<file path="config.mk">
export PLATFORM = ihp-sg13g2
export DESIGN_NAME = aes_core_arbiter
export DESIGN_NICKNAME = d
export VERILOG_FILES = /design/src/rtl/aes_core_arbiter.sv
export SDC_FILE = /design/constraint.sdc
export NUM_CORES = 1
export LEC_CHECK = 0
export ABC_AREA = 1
export BUFFER_PORTS_ARGS = -buffer_cell sg13g2_buf_2
export CAP_MARGIN = 20
export CORE_AREA = 20 20 185 310
export DETAILED_ROUTE_END_ITERATION = 16
export DIE_AREA = 0 0 205 330
export PLACE_DENSITY = 0.89
export SYNTH_ARGS = -nofsm -noshare
export SYNTH_HDL_FRONTEND = slang
export SYNTH_SLANG_ARGS = --single-unit
export TNS_END_PERCENT = 10
</file>
<file path="constraint.sdc">
create_clock -name clk -period 1.4 [get_ports clk]
set_clock_uncertainty 0.15 [all_clocks]
set_input_delay 0.14 -clock clk [delete_from_list [all_inputs] [get_ports clk]]
set_output_delay 0.14 -clock clk [all_outputs]
set_load 0.02 [all_outputs]
</file>
<file path="src/rtl/aes_core_arbiter.sv">
// aes_core_arbiter
// ----------------
// Shares one AES-128 encrypt core between N_REQ requesters. A round-robin
// pick chooses the next requester and latches its 128-bit block. The arbiter
// then pulses aes_start, waits for aes_done and returns the result to the
// requester that won. A watchdog and a flush input make sure an aborted frame
// or a stalled core always returns the arbiter to IDLE.
//
// Ports
//   clk          system clock
//   g_rst        synchronous active-high reset
//   req          per-requester request level (held until its gnt)
//   req_data     plaintext blocks, requester i at [128*i+127 : 128*i]
//   gnt          one-cycle one-hot grant pulse
//   rsp_valid    one-cycle one-hot result pulse
//   rsp_data     result block, held until the next result
//   busy         high whenever the arbiter is not IDLE
//   owner        index of the current or last granted requester
//   aes_start    one-cycle start pulse to the core
//   aes_datain   block presented to the core
//   aes_done     core completion pulse
//   aes_dataout  core result, sampled in the aes_done cycle
//   flush        abort the in-flight operation
//   err_timeout  one-cycle pulse on watchdog expiry
module aes_core_arbiter #(
  parameter int N_REQ   = 2,
  parameter int TIMEOUT = 64,
  parameter int IDW     = 3
) (
  input  logic                 clk,
  input  logic                 g_rst,
  input  logic [N_REQ-1:0]     req,
  input  logic [128*N_REQ-1:0] req_data,
  output logic [N_REQ-1:0]     gnt,
  output logic [N_REQ-1:0]     rsp_valid,
  output logic [127:0]         rsp_data,
  output logic                 busy,
  output logic [IDW-1:0]       owner,
  output logic                 aes_start,
  output logic [127:0]         aes_datain,
  input  logic                 aes_done,
  input  logic [127:0]         aes_dataout,
  input  logic                 flush,
  output logic                 err_timeout
);

  typedef enum logic [1:0] {
    ST_IDLE,
    ST_ISSUE,
    ST_WAIT
  } state_t;

  localparam logic [7:0] TLAST = 8'(TIMEOUT - 1);

  state_t           state;
  state_t           state_next;
  logic [IDW-1:0]   last;
  logic [7:0]       timer;
  logic [7:0]       timer_next;

  logic [IDW-1:0]   sel;
  logic [IDW-1:0]   sel_hi;
  logic [IDW-1:0]   sel_lo;
  logic             hit_hi;
  logic [127:0]     sel_data;
  logic [N_REQ-1:0] sel_onehot;
  logic [N_REQ-1:0] owner_onehot;

  logic [N_REQ-1:0] gnt_next;
  logic [N_REQ-1:0] rsp_valid_next;
  logic             start_next;
  logic             tout_next;
  logic             load_grant;
  logic             load_rsp;

  // Round-robin pick: the lowest requester above 'last' wins. If there is
  // none, the lowest requester overall wins (wrap). The loop runs downward so
  // that the final assignment in each class is the lowest index.
  always_comb begin
    sel_hi = '0;
    sel_lo = '0;
    hit_hi = 1'b0;
    for (int i = N_REQ - 1; i >= 0; i--) begin
      if (req[i]) begin
        sel_lo = IDW'(i);
        if (IDW'(i) > last) begin
          sel_hi = IDW'(i);
          hit_hi = 1'b1;
        end
      end
    end
    sel = hit_hi ? sel_hi : sel_lo;
  end

  // Block mux and one-hot decodes use constant loop indices, so the index
  // width never has to match the vector size.
  always_comb begin
    sel_data     = '0;
    sel_onehot   = '0;
    owner_onehot = '0;
    for (int i = 0; i < N_REQ; i++) begin
      if (IDW'(i) == sel) begin
        sel_data      = req_data[128*i +: 128];
        sel_onehot[i] = 1'b1;
      end
      if (IDW'(i) == owner) begin
        owner_onehot[i] = 1'b1;
      end
    end
  end

  // Next-state logic and next values of the registered pulses.
  // Flush outranks aes_done, and aes_done outranks the watchdog.
  always_comb begin
    state_next     = state;
    timer_next     = timer;
    gnt_next       = '0;
    rsp_valid_next = '0;
    start_next     = 1'b0;
    tout_next      = 1'b0;
    load_grant     = 1'b0;
    load_rsp       = 1'b0;
    case (state)
      ST_IDLE: begin
        if (|req) begin
          gnt_next   = sel_onehot;
          load_grant = 1'b1;
          state_next = ST_ISSUE;
        end
      end
      ST_ISSUE: begin
        if (flush) begin
          state_next = ST_IDLE;
        end else begin
          start_next = 1'b1;
          timer_next = '0;
          state_next = ST_WAIT;
        end
      end
      ST_WAIT: begin
        if (flush) begin
          state_next = ST_IDLE;
        end else if (aes_done) begin
          rsp_valid_next = owner_onehot;
          load_rsp       = 1'b1;
          state_next     = ST_IDLE;
        end else if (timer == TLAST) begin
          tout_next  = 1'b1;
          state_next = ST_IDLE;
        end else begin
          timer_next = timer + 8'd1;
        end
      end
      default: begin
        state_next = ST_IDLE;
      end
    endcase
  end

  // State register, pulse outputs and data registers.
  always_ff @(posedge clk) begin
    if (g_rst) begin
      state       <= ST_IDLE;
      timer       <= '0;
      last        <= IDW'(N_REQ - 1);
      owner       <= '0;
      gnt         <= '0;
      rsp_valid   <= '0;
      aes_start   <= 1'b0;
      err_timeout <= 1'b0;
      rsp_data    <= '0;
      aes_datain  <= '0;
    end else begin
      state       <= state_next;
      timer       <= timer_next;
      gnt         <= gnt_next;
      rsp_valid   <= rsp_valid_next;
      aes_start   <= start_next;
      err_timeout <= tout_next;
      if (load_grant) begin
        aes_datain <= sel_data;
        owner      <= sel;
        last       <= sel;
      end
      if (load_rsp) begin
        rsp_data <= aes_dataout;
      end
    end
  end

  assign busy = (state != ST_IDLE);

endmodule

</file>
Word level (Yosys, flattened, before mapping)
Index checks and enable logic that the tools add are counted.
{ "op_classes": {"n_addsub": 1, "magnitude_cmp": 1, "eq_ne": 11, "mux": 31, "bitwise": 5, "reduce_logical": 12} }
{ "ops": {"columns": ["cell", "count"], "rows": [
  ["$mux 128", 2],
  ["$mux 8", 4],
  ["$mux 1", 16],
  ["$pmux 8 s2", 1],
  ["$mux 2", 5],
  ["$ne 2x2->1 const B", 5],
  ["$add 8x1->8 const B", 1],
  ["$eq 8x6->1 const B", 1],
  ["$reduce_or 4->1", 2],
  ["$eq 1x3->1 const A", 2],
  ["$logic_not 3->1", 2],
  ["$mux 3", 2],
  ["$pmux 2 s3", 1],
  ["$not 1->1", 5],
  ["$reduce_and 5->1", 1],
  ["$ne 4x4->1 const B", 1],
  ["$reduce_bool 2->1", 2],
  ["$reduce_or 2->1", 2],
  ["$gt 1x3->1 const A", 1],
  ["$reduce_or 3->1", 1],
  ["$eq 2x1->1 const B", 1],
  ["$eq 2x2->1 const B", 1],
  ["$logic_not 2->1", 1],
  ["$reduce_and 2->1", 1]
]} }
{ "word_totals": {"ff_bits": 278, "inputBits": 390, "elab_cells": 71} }

Logic depth before layout (Yosys ltp)
Gate-level depths: netlist (run 1).
{ "depth": {"depth_word": 7, "ltp_mapped": 8} }

Worst setup path after synthesis (run 1)
No wires, ideal clock.
{ "synth_path": {"path_type": "reg-to-reg", "from": "reg timer[1]", "to": "reg timer[7]", "arrival_time_ns": 0.892, "required_ns": 1.130, "setup_slack_ns": 0.238, "stages_incl_launch_ff": 9, "cell_sequence": "dfrbpq_1 -> nand2_2 -> nor3_2 -> nand4_1 -> nand3_1 -> nand2_2 -> nor2_2 -> nor2_1 -> nor2_1"} }
{ "synth_between": {"elab_chain_cells": 5} }
{ "synth_rtl": {"columns": ["item", "line", "rtl"], "rows": [
  ["start, declared", "58", "logic [7:0] timer;"],
  ["start signal, assigned", "175", "timer <= timer_next;"],
  ["$add 8x1->8", "151", "timer_next = timer + 8'd1;"],
  ["$mux 8", "147", "end else if (timer == TLAST) begin"],
  ["$mux 8", "143", "end else if (aes_done) begin"],
  ["$mux 8", "141", "if (flush) begin"],
  ["$pmux 8 s2", "123", "case (state)"]
]} }
Several ways; a longest one is shown, not always the timed one. The select of a mux whose other input is x is not followed.
A chain may end at the register's enable or synchronous reset.

Worst setup path in the final report (run 1)
{ "layout_path": {"from": "reg timer[1]", "to": "reg timer[3]"} }
Same word-level chain as after synthesis.

==> impl_metrics.ini, run 1 <==
[run_status]
violations = setup timing
outcome = complete, but fails checks

[grt]
busiest_layer = Metal2
grt_pass1_wl_um = 161000
grt.total_usage = 0.2209
overflow = 0
antenna_found_initial = 0
metal4_usage = 0.06678
grt_pass1_vias = 17881
grt_max_degree = 9
metal2_usage = 0.5332
use_metal3 = 0.3136

[timing]
max_slew_margin = 0.9063
holdWs_ns = 0.03017
setup_viol = 123
timing.final.ws_setup_ns = -0.1933
period_share = 1.138
finalSetupTns_ns = -6.405
finalWorstPathRequiredPeriod_ns = 1.593
timing.fmax_ghz = 0.6276
drv_fanout = 0
rsz0062_at_grt = true
hold_viol_final = 0
slew_viol_final = 0
tightest_slew_ns = 0.2349

[placed_design]
hpwl_um = 61570
portBuffers = 653
dp_worst_setup_slack_ns = -0.05281
finalWeightedCongestion = 0.6796

[yosys]
yosysSeqAreaShare = 0.5999
avgSynthCellArea_um2 = 16.32
synth_most_common_cell = a21oi_1
syn-cell-area_um2 = 22380
ys_ff_latch = 274
synth_cell_types = 21
synthCells = 1371
yosys_warnings = 1
synth_top_area_cell = dfrbpq_1
synth.area.top_cells = dfrbpq_1 (60%), a21oi_1 (16%), o21ai_1 (10%)
synth_commonest_cells = a21oi_1 (395), dfrbpq_1 (274), o21ai_1 (258)
synth_flop_cell = dfrbpq_1
synth_top_area_frac = 0.5999

[critical_path]
rr_startpoint = timer[1]
r2r_setup_slack_ns = -0.19
path_class = flop to flop
r2r-end = timer[3]
critPathArrivalTime_ns = 1.57
cp-start-kind = flop
crit_path_end_kind = flop
path_max_fanout = 4
ff2ff_path_depth = 8
critPathRequiredTime_ns = 1.38

[clock_network]
clk_pin_slew_worst_paths_ns = 0.03
cts.sinks = 274
numCtsBuffers = 44
clockRootBuffer = buf_16
cts_tree = done
clk_latency_ns = 0.27
cts_max_path_buffers = 3
cts.htree.levels = 3

[drt]
drtPass1Iterations = 6
dr_total_vias = 20026
drt_iter0_markers = 2659
drt_wl_total_um = 127800
wl_per_cell_um = 44.98
vias_per_cell = 7.049
antenna_left = 0
drc_errors = 0

[cells_and_area]
layout-drive-gt1-share = 0.2967
syn2layout_area_growth_pct = 80.99
fin_util = 0.8562
nFillCells = 1157
nNetsFinal = 3227
n_antenna_cell = 0

[hold_path]
hp-start = req_data[176]
min_path_cells = 3
hold_path_class = input pin to flop
holdPathEnd = aes_datain[48]

[die]
rows = 76
io_pins = 656
tap_cells = 0
coreArea_um2 = 47300
die_w_um = 205
fp.dieH_um = 330
die_area_um2 = 67650
start_util = 0.4731

[power]
leakage_nw = 947.5
ir_drop_v = 0.02488
cellPowerDensity_nw_per_um2 = 566.1

[flow_run]
max_cap_viol_count = 0
[worst max-delay path, cell delays in order (launching register included)]
cell and delay (ns):
dfrbpq_2 0.21, nand2_2 0.09, nor3_2 0.19, nand4_1 0.23, nand3_1 0.15, nand2_2 0.11, nor2_2 0.17, nor2_2 0.08
nor2_2 0.09
[per-stage QoR]
| stage | total power [mW] | cell area (µm²) | instances |
|---|---|---|---|
| floorplan | 12.43 | 24360 | 1645 |
| global placement | 13.59 | 31280 | 2384 |
| detailed placement | 13.68 | 31340 | 2392 |
| CTS | 22.02 | 39910 | 2828 |
| global route | 23.18 | 40500 | 2841 |
| finish | 22.92 | 40500 | 2841 |
[kinds of logic after synthesis]
group	Yosys count	share of synthesized area
flops	274	0.5999
other cells	2	0.0006487
simple gates	181	0.06122
compound gates	653	0.2648
buf+inv	261	0.07347
[where the power goes]
part,internal [mW],switching (mW)
combinational,1.52,1.95
clock,5.20,2.82
sequential,11.2,0.254
total,17.9,5.03
[how the worst max path moves through the flow]
stage,depth (start not counted),from,slack (ns),endpoint
4_1_cts,8,timer[1],0.01,timer[1]
3_3_place_gp,9,req[0],0.05,aes_datain[5]
6_report,8,timer[1],-0.19,timer[3]
2_1_floorplan,8,timer[1],0.24,timer[7]
5_1_grt,8,timer[1],-0.24,timer[3]
3_5_place_dp,8,g_rst,-0.05,aes_datain[62]
[placed cells by master, fill, tap and decap left out, types with 2 or more instances in the layout]
master,n
nor2_1,14
a21oi_1,379
nand2_2,2
dfrbpq_2,3
nor2_2,11
buf_2,715
tielo,2
nand2_1,137
o21ai_1,258
nor3_1,3
dlygate4sd3_1,386
buf_16,54
inv_1,139
buf_4,17
inv_2,2
buf_1,123
dfrbpq_1,271
nand3_1,7
buf_8,21
a21oi_2,16
tiehi,274
[area by class of cell]
class	instances	area [µm²]	area share
clock buffers	50	2268	0.05600
inverters	141	771.1	0.01904
multi-input cells	834	7421	0.1832
flip-flops and latches	274	13430	0.3316
tie cells	276	2003	0.04946
repair buffers	1266	14610	0.3607
[layer usage]
metal   wire length, µm  vias up
Metal5             1799        -
Metal4            25440      223
Metal3            50330     2927
Metal2            50230     9377
Metal1                -     7499
[state kept, by name, indices dropped and copies added (netlist names)]
| register | flops |
|---|---|
| aes_start | 1 |
| state | 2 |
| rsp_valid | 2 |
| rsp_data | 128 |
| owner | 1 |
| aes_datain | 128 |
| timer | 8 |
| err_timeout | 1 |
| last | 1 |
| gnt | 2 |
[repair_timing]
| item | 4_1_cts | 5_1_grt |
|---|---|---|
| gates resized for setup | 0 | 104 |
| setup buffers | 0 | 13 |
| endpoints found under the hold margin | 262 | 0 |
| hold buffers | 386 | 0 |
| endpoints found under the setup margin | 0 | 211 |
Note: power is estimated with default switching activity, not from simulation.
==> run 2, diff against run 1 <==
- PLACE_DENSITY: 0.89 -> default
- PLACE_DENSITY_LB_ADDON: default -> 0.12
==> run 2 against run 1 <==
The run still ends with setup timing unresolved. Total power is 1.7% lower. Global-route usage is 3.0 points lower. Core utilization is 0.29 points lower. Maximum frequency is 11% higher. Clock power is 2.7% lower. Final cell count hardly changed. Sequential power hardly changed. Critical path type is now input pin to flop.
==> impl_metrics.ini, run 2 (synthesized netlist as in run 1, its figures left out) <==
[run_status]
outcome = complete, but fails checks
violations = setup timing

[timing]
holdWs_ns = 0.09561
finalWorstPathRequiredPeriod_ns = 1.435
hold_viol_final = 0
tightest_slew_ns = 0.2178
finalSetupTns_ns = -0.1138
setup_viol = 7
drv_fanout = 0
rsz0062_at_grt = true
slew_viol_final = 0
max_slew_margin = 0.9131
timing.final.ws_setup_ns = -0.03510
period_share = 1.025
timing.fmax_ghz = 0.6968

[die]
fp.dieH_um = 330
tap_cells = 0
die_area_um2 = 67650
rows = 76
start_util = 0.4731
io_pins = 656
die_w_um = 205
coreArea_um2 = 47300

[clock_network]
clk_latency_ns = 0.27
cts_max_path_buffers = 3
cts_tree = done
clockRootBuffer = buf_16
clk_pin_slew_worst_paths_ns = 0.03
cts.htree.levels = 3
cts.sinks = 274
numCtsBuffers = 44

[cells_and_area]
fin_cells = 2843
layout_commonest_cell = buf_2
n_antenna_cell = 0
layout-drive-gt1-share = 0.2926
fin_util = 0.8533
final_area_um2 = 40360
largest_registers = aes_datain x128, rsp_data x128, timer x8
final_cell_mix = buf_2 (721), a21oi_1 (392), dlygate4sd3_1 (388)
nNetsFinal = 3229
syn2layout_area_growth_pct = 80.38

[critical_path]
crit_path_end_kind = flop
path_class = input pin to flop
critPathRequiredTime_ns = 1.38
cp-start-kind = input pin
path_max_fanout = 8
critPathArrivalTime_ns = 1.41

[power]
leakage_nw = 921.5
power_mw = 22.55
ir_drop_v = 0.01356
cellPowerDensity_nw_per_um2 = 558.6

[placed_design]
finalWeightedCongestion = 0.6856
portBuffers = 653
hpwl_um = 59230
place_area_um2 = 31420
dp_worst_setup_slack_ns = -0.1238
placedCellCount = 2404

[grt]
overflow = 0
grt_pass1_vias = 16957
grt_max_degree = 9
antenna_found_initial = 0
grt_pass1_wl_um = 142800
grt.total_usage = 0.1912

[hold_path]
hold_path_class = input pin to flop

[drt]
antenna_left = 0
drt_iter0_markers = 1854
drtPass1Iterations = 5
dr_total_vias = 17769
wl_per_cell_um = 36.83
drc_errors = 0
drt_wl_total_um = 104700
vias_per_cell = 6.250

[flow_run]
max_cap_viol_count = 0
## run 2: final timing paths
| kind | start | endpoint | slack [ns] | cells past startpoint |
|---|---|---|---|---|
| setup reg to reg | state[1] | rsp_data[72] | 0 | 11 |
| setup / recovery | g_rst | aes_datain[7] | -0.04 | 8 |
| hold reg to reg | rsp_data[56] | rsp_data[56] | 0.14 | 2 |
| hold / removal | flush | state[1] | 0.1 | 5 |
## run 2: power by group
part           switching [mW]  internal (mW)
sequential              0.223           11.2
clock                    2.61           5.19
combinational            1.81           1.53
total                    4.63           17.9
## run 2: what timing repair did
action                                 4_1_cts  5_1_grt
setup buffers                                1        1
endpoints found under the hold margin      263        0
hold buffers                               388        0
gates resized for setup                      7       84
pin swaps                                    0        7
setup endpoints to repair                   81      201
## run 2: routing by layer
layer,global-route usage,up-vias,routed length (µm)
Metal5,0.002370,-,538
Metal1,-,7524,-
Metal2,0.4638,8463,46180
Metal3,0.2881,1711,44680
Metal4,0.03352,71,13310
## run 2: critical path, stage by stage
cell           delay, ns
dlygate4sd3_1       0.39
buf_2               0.12
inv_1               0.09
buf_4               0.15
buf_2               0.16
buf_2               0.16
o21ai_1             0.09
a21oi_1             0.11
## run 2: cell type report
| cell class | count | area (µm²) |
|---|---|---|
| repair buffers | 1268 | 14570 |
| multi-input cells | 834 | 7325 |
| flip-flops and latches | 274 | 13420 |
| inverters | 141 | 769.3 |
| fillers | 1301 | 6938 |
| clock buffers | 50 | 2268 |
| tie cells | 276 | 2003 |
==> run 3, diff against run 2 <==
- CELL_PAD_IN_SITES_DETAIL_PLACEMENT: default -> 1
- CELL_PAD_IN_SITES_GLOBAL_PLACEMENT: default -> 1
- CORE_AREA: 20 20 185 310 -> 20 20 248 420
- DIE_AREA: 0 0 205 330 -> 0 0 268 440
- RECOVER_POWER: default -> 100
==> run 3 against run 2 <==
The flow now finishes without violations. Non-clock buffer count down 16. Count of clock-buffer cells in the layout did not move. Sequential cell count unchanged.
==> impl_metrics.ini, run 3 (synthesized netlist as in run 1, its figures left out) <==
[clock_network]
clockRootBuffer = buf_16
clk_pin_slew_worst_paths_ns = 0.03
cts_max_path_buffers = 3
cts_tree = done
cts.htree.levels = 3
clk_latency_ns = 0.28
numCtsBuffers = 44
cts.sinks = 274

[run_status]
outcome = finished, final reports clean

[grt]
antenna_found_initial = 0
grt_pass1_wl_um = 132800
grt_max_degree = 9
grt_pass1_vias = 16070
grt.total_usage = 0.1005
overflow = 0

[drt]
drt_iter0_markers = 555
drc_errors = 0
drtPass1Iterations = 4
wl_metal2_um = 43380
antenna_left = 0
wl_per_cell_um = 32.62
wl_metal4_um = 800
dr_total_vias = 14337
vias_per_cell = 5.071
drt_wl_total_um = 92210
wl_metal3_um = 47940
routed.top_layer = Metal5

[placed_design]
finalWeightedCongestion = 0.6484
place_area_um2 = 31680
hpwl_um = 71160
placedCellCount = 2389
portBuffers = 653

[timing]
max_slew_margin = 0.9206
tightest_slew_ns = 0.1992
hold_viol_final = 0
period_share = 0.9873
drv_fanout = 0
timing.fmax_ghz = 0.7235
holdWs_ns = 0.1256
slew_viol_final = 0
setup_viol = 0
finalWorstPathRequiredPeriod_ns = 1.382
finalSetupTns_ns = 0
rsz0062_at_grt = false

[cells_and_area]
syn2layout_area_growth_pct = 78.27
largest_registers = aes_datain x128, rsp_data x128, timer x8
nFillCells = 6409
nNetsFinal = 3213
final_area_um2 = 39890
fin_cells = 2827
final_cell_mix = buf_2 (445), a21oi_1 (394), dlygate4sd3_1 (387)
layout_commonest_cell = buf_2
n_antenna_cell = 0
layout-drive-gt1-share = 0.1992

[critical_path]
slowest_stage = dlygate4sd3_1
critPathArrivalTime_ns = 1.38
slowest_delay_ns = 0.37
path_cells = dlygate4sd3_1 > buf_1 > inv_1 > nand3_1 > buf_8 > buf_8 > buf_1 > o21ai_1 > a21oi_1
crit_path_end_kind = flop
path_class = input pin to flop
path_max_fanout = 8
critPathRequiredTime_ns = 1.39
cp-start-kind = input pin

[power]
swShare = 0.1989
combinationalPowerShare = 0.140
p_clk_frac = 0.351
p_int_mw = 17.88
power_switching_mw = 4.440
ir_drop_v = 0.01354
leakage_nw = 3200
p_seq_frac = 0.509
cellPowerDensity_nw_per_um2 = 559.7

[die]
io_pins = 656
start_util = 0.2478
die_area_um2 = 117900
tap_cells = 0
rows = 105
die_w_um = 268
coreArea_um2 = 90300
fp.dieH_um = 440

[hold_path]
hold_path_class = input pin to flop

[flow_run]
max_cap_viol_count = 0
run 3: changes by cell type in the layout (fill, tap and decap cells not counted), sizes merged:
cell / previous run / this run
dlygate4sd3: 388 / 387
buf: 930 / 915
run 3: routing by layer:
| layer | vias up | GRT usage |
|---|---|---|
| Metal5 | - | 0.0003765 |
| Metal1 | 7483 | - |
| Metal3 | 121 | 0.1850 |
| Metal4 | 2 | 0.0006123 |
| Metal2 | 6731 | 0.2184 |
run 3: layout make-up:
cell class	instances	area [µm²]	share of cell area
Inverter	141	772.9	0.01938
Tie cell	276	2003	0.05022
Multi-Input combinational cell	834	7310	0.1833
Timing Repair Buffer	1252	14110	0.3536
Sequential cell	274	13430	0.3367
Clock buffer	50	2268	0.05686
run 3: what timing repair did:
| action | CTS | global route |
|---|---|---|
| pin swaps | 0 | 3 |
| hold buffers | 387 | 0 |
| gates cloned | 0 | 0 |
| endpoints found under the setup margin | 125 | 189 |
| setup buffers | 1 | 0 |
| gates resized for setup | 5 | 40 |
| hold endpoints to repair | 261 | 0 |
run 3: through the flow:
stage	util	setup WS, ns	power (mW)
finish	0.4417	0.01782	22.33
global route	0.4417	0.0004040	23.02
CTS	0.4462	-0.006888	22.50
detailed placement	0.3508	-0.2379	13.89
global placement	0.3506	-0.1354	13.87
floorplan	-	0.2380	12.43
run 3: critical path: cells and delay by family:
kind / cells / cell delay, ns
compound gates: 2 / 0.20
simple gates: 1 / 0.13
buf+inv: 6 / 0.89
run 3: worst paths after layout:
check,startpoint,cells after the start,slack [ns],end
min,req[1],5,0.13,aes_datain[95]
max reg2reg,timer[0],8,0.09,timer[6]
max,flush,9,0.02,rsp_data[63]
min reg2reg,rsp_data[14],2,0.13,rsp_data[14]
run 3: power groups by stage:
stage / Combinational [mW] / Sequential, mW / Clock (mW)
floorplan: 0.783 / 11.6 / 0
global placement: 2.43 / 11.4 / 0
detailed placement: 2.45 / 11.4 / 0
CTS: 3.17 / 11.4 / 7.97
global route: 3.39 / 11.4 / 8.24
finish: 3.13 / 11.4 / 7.84
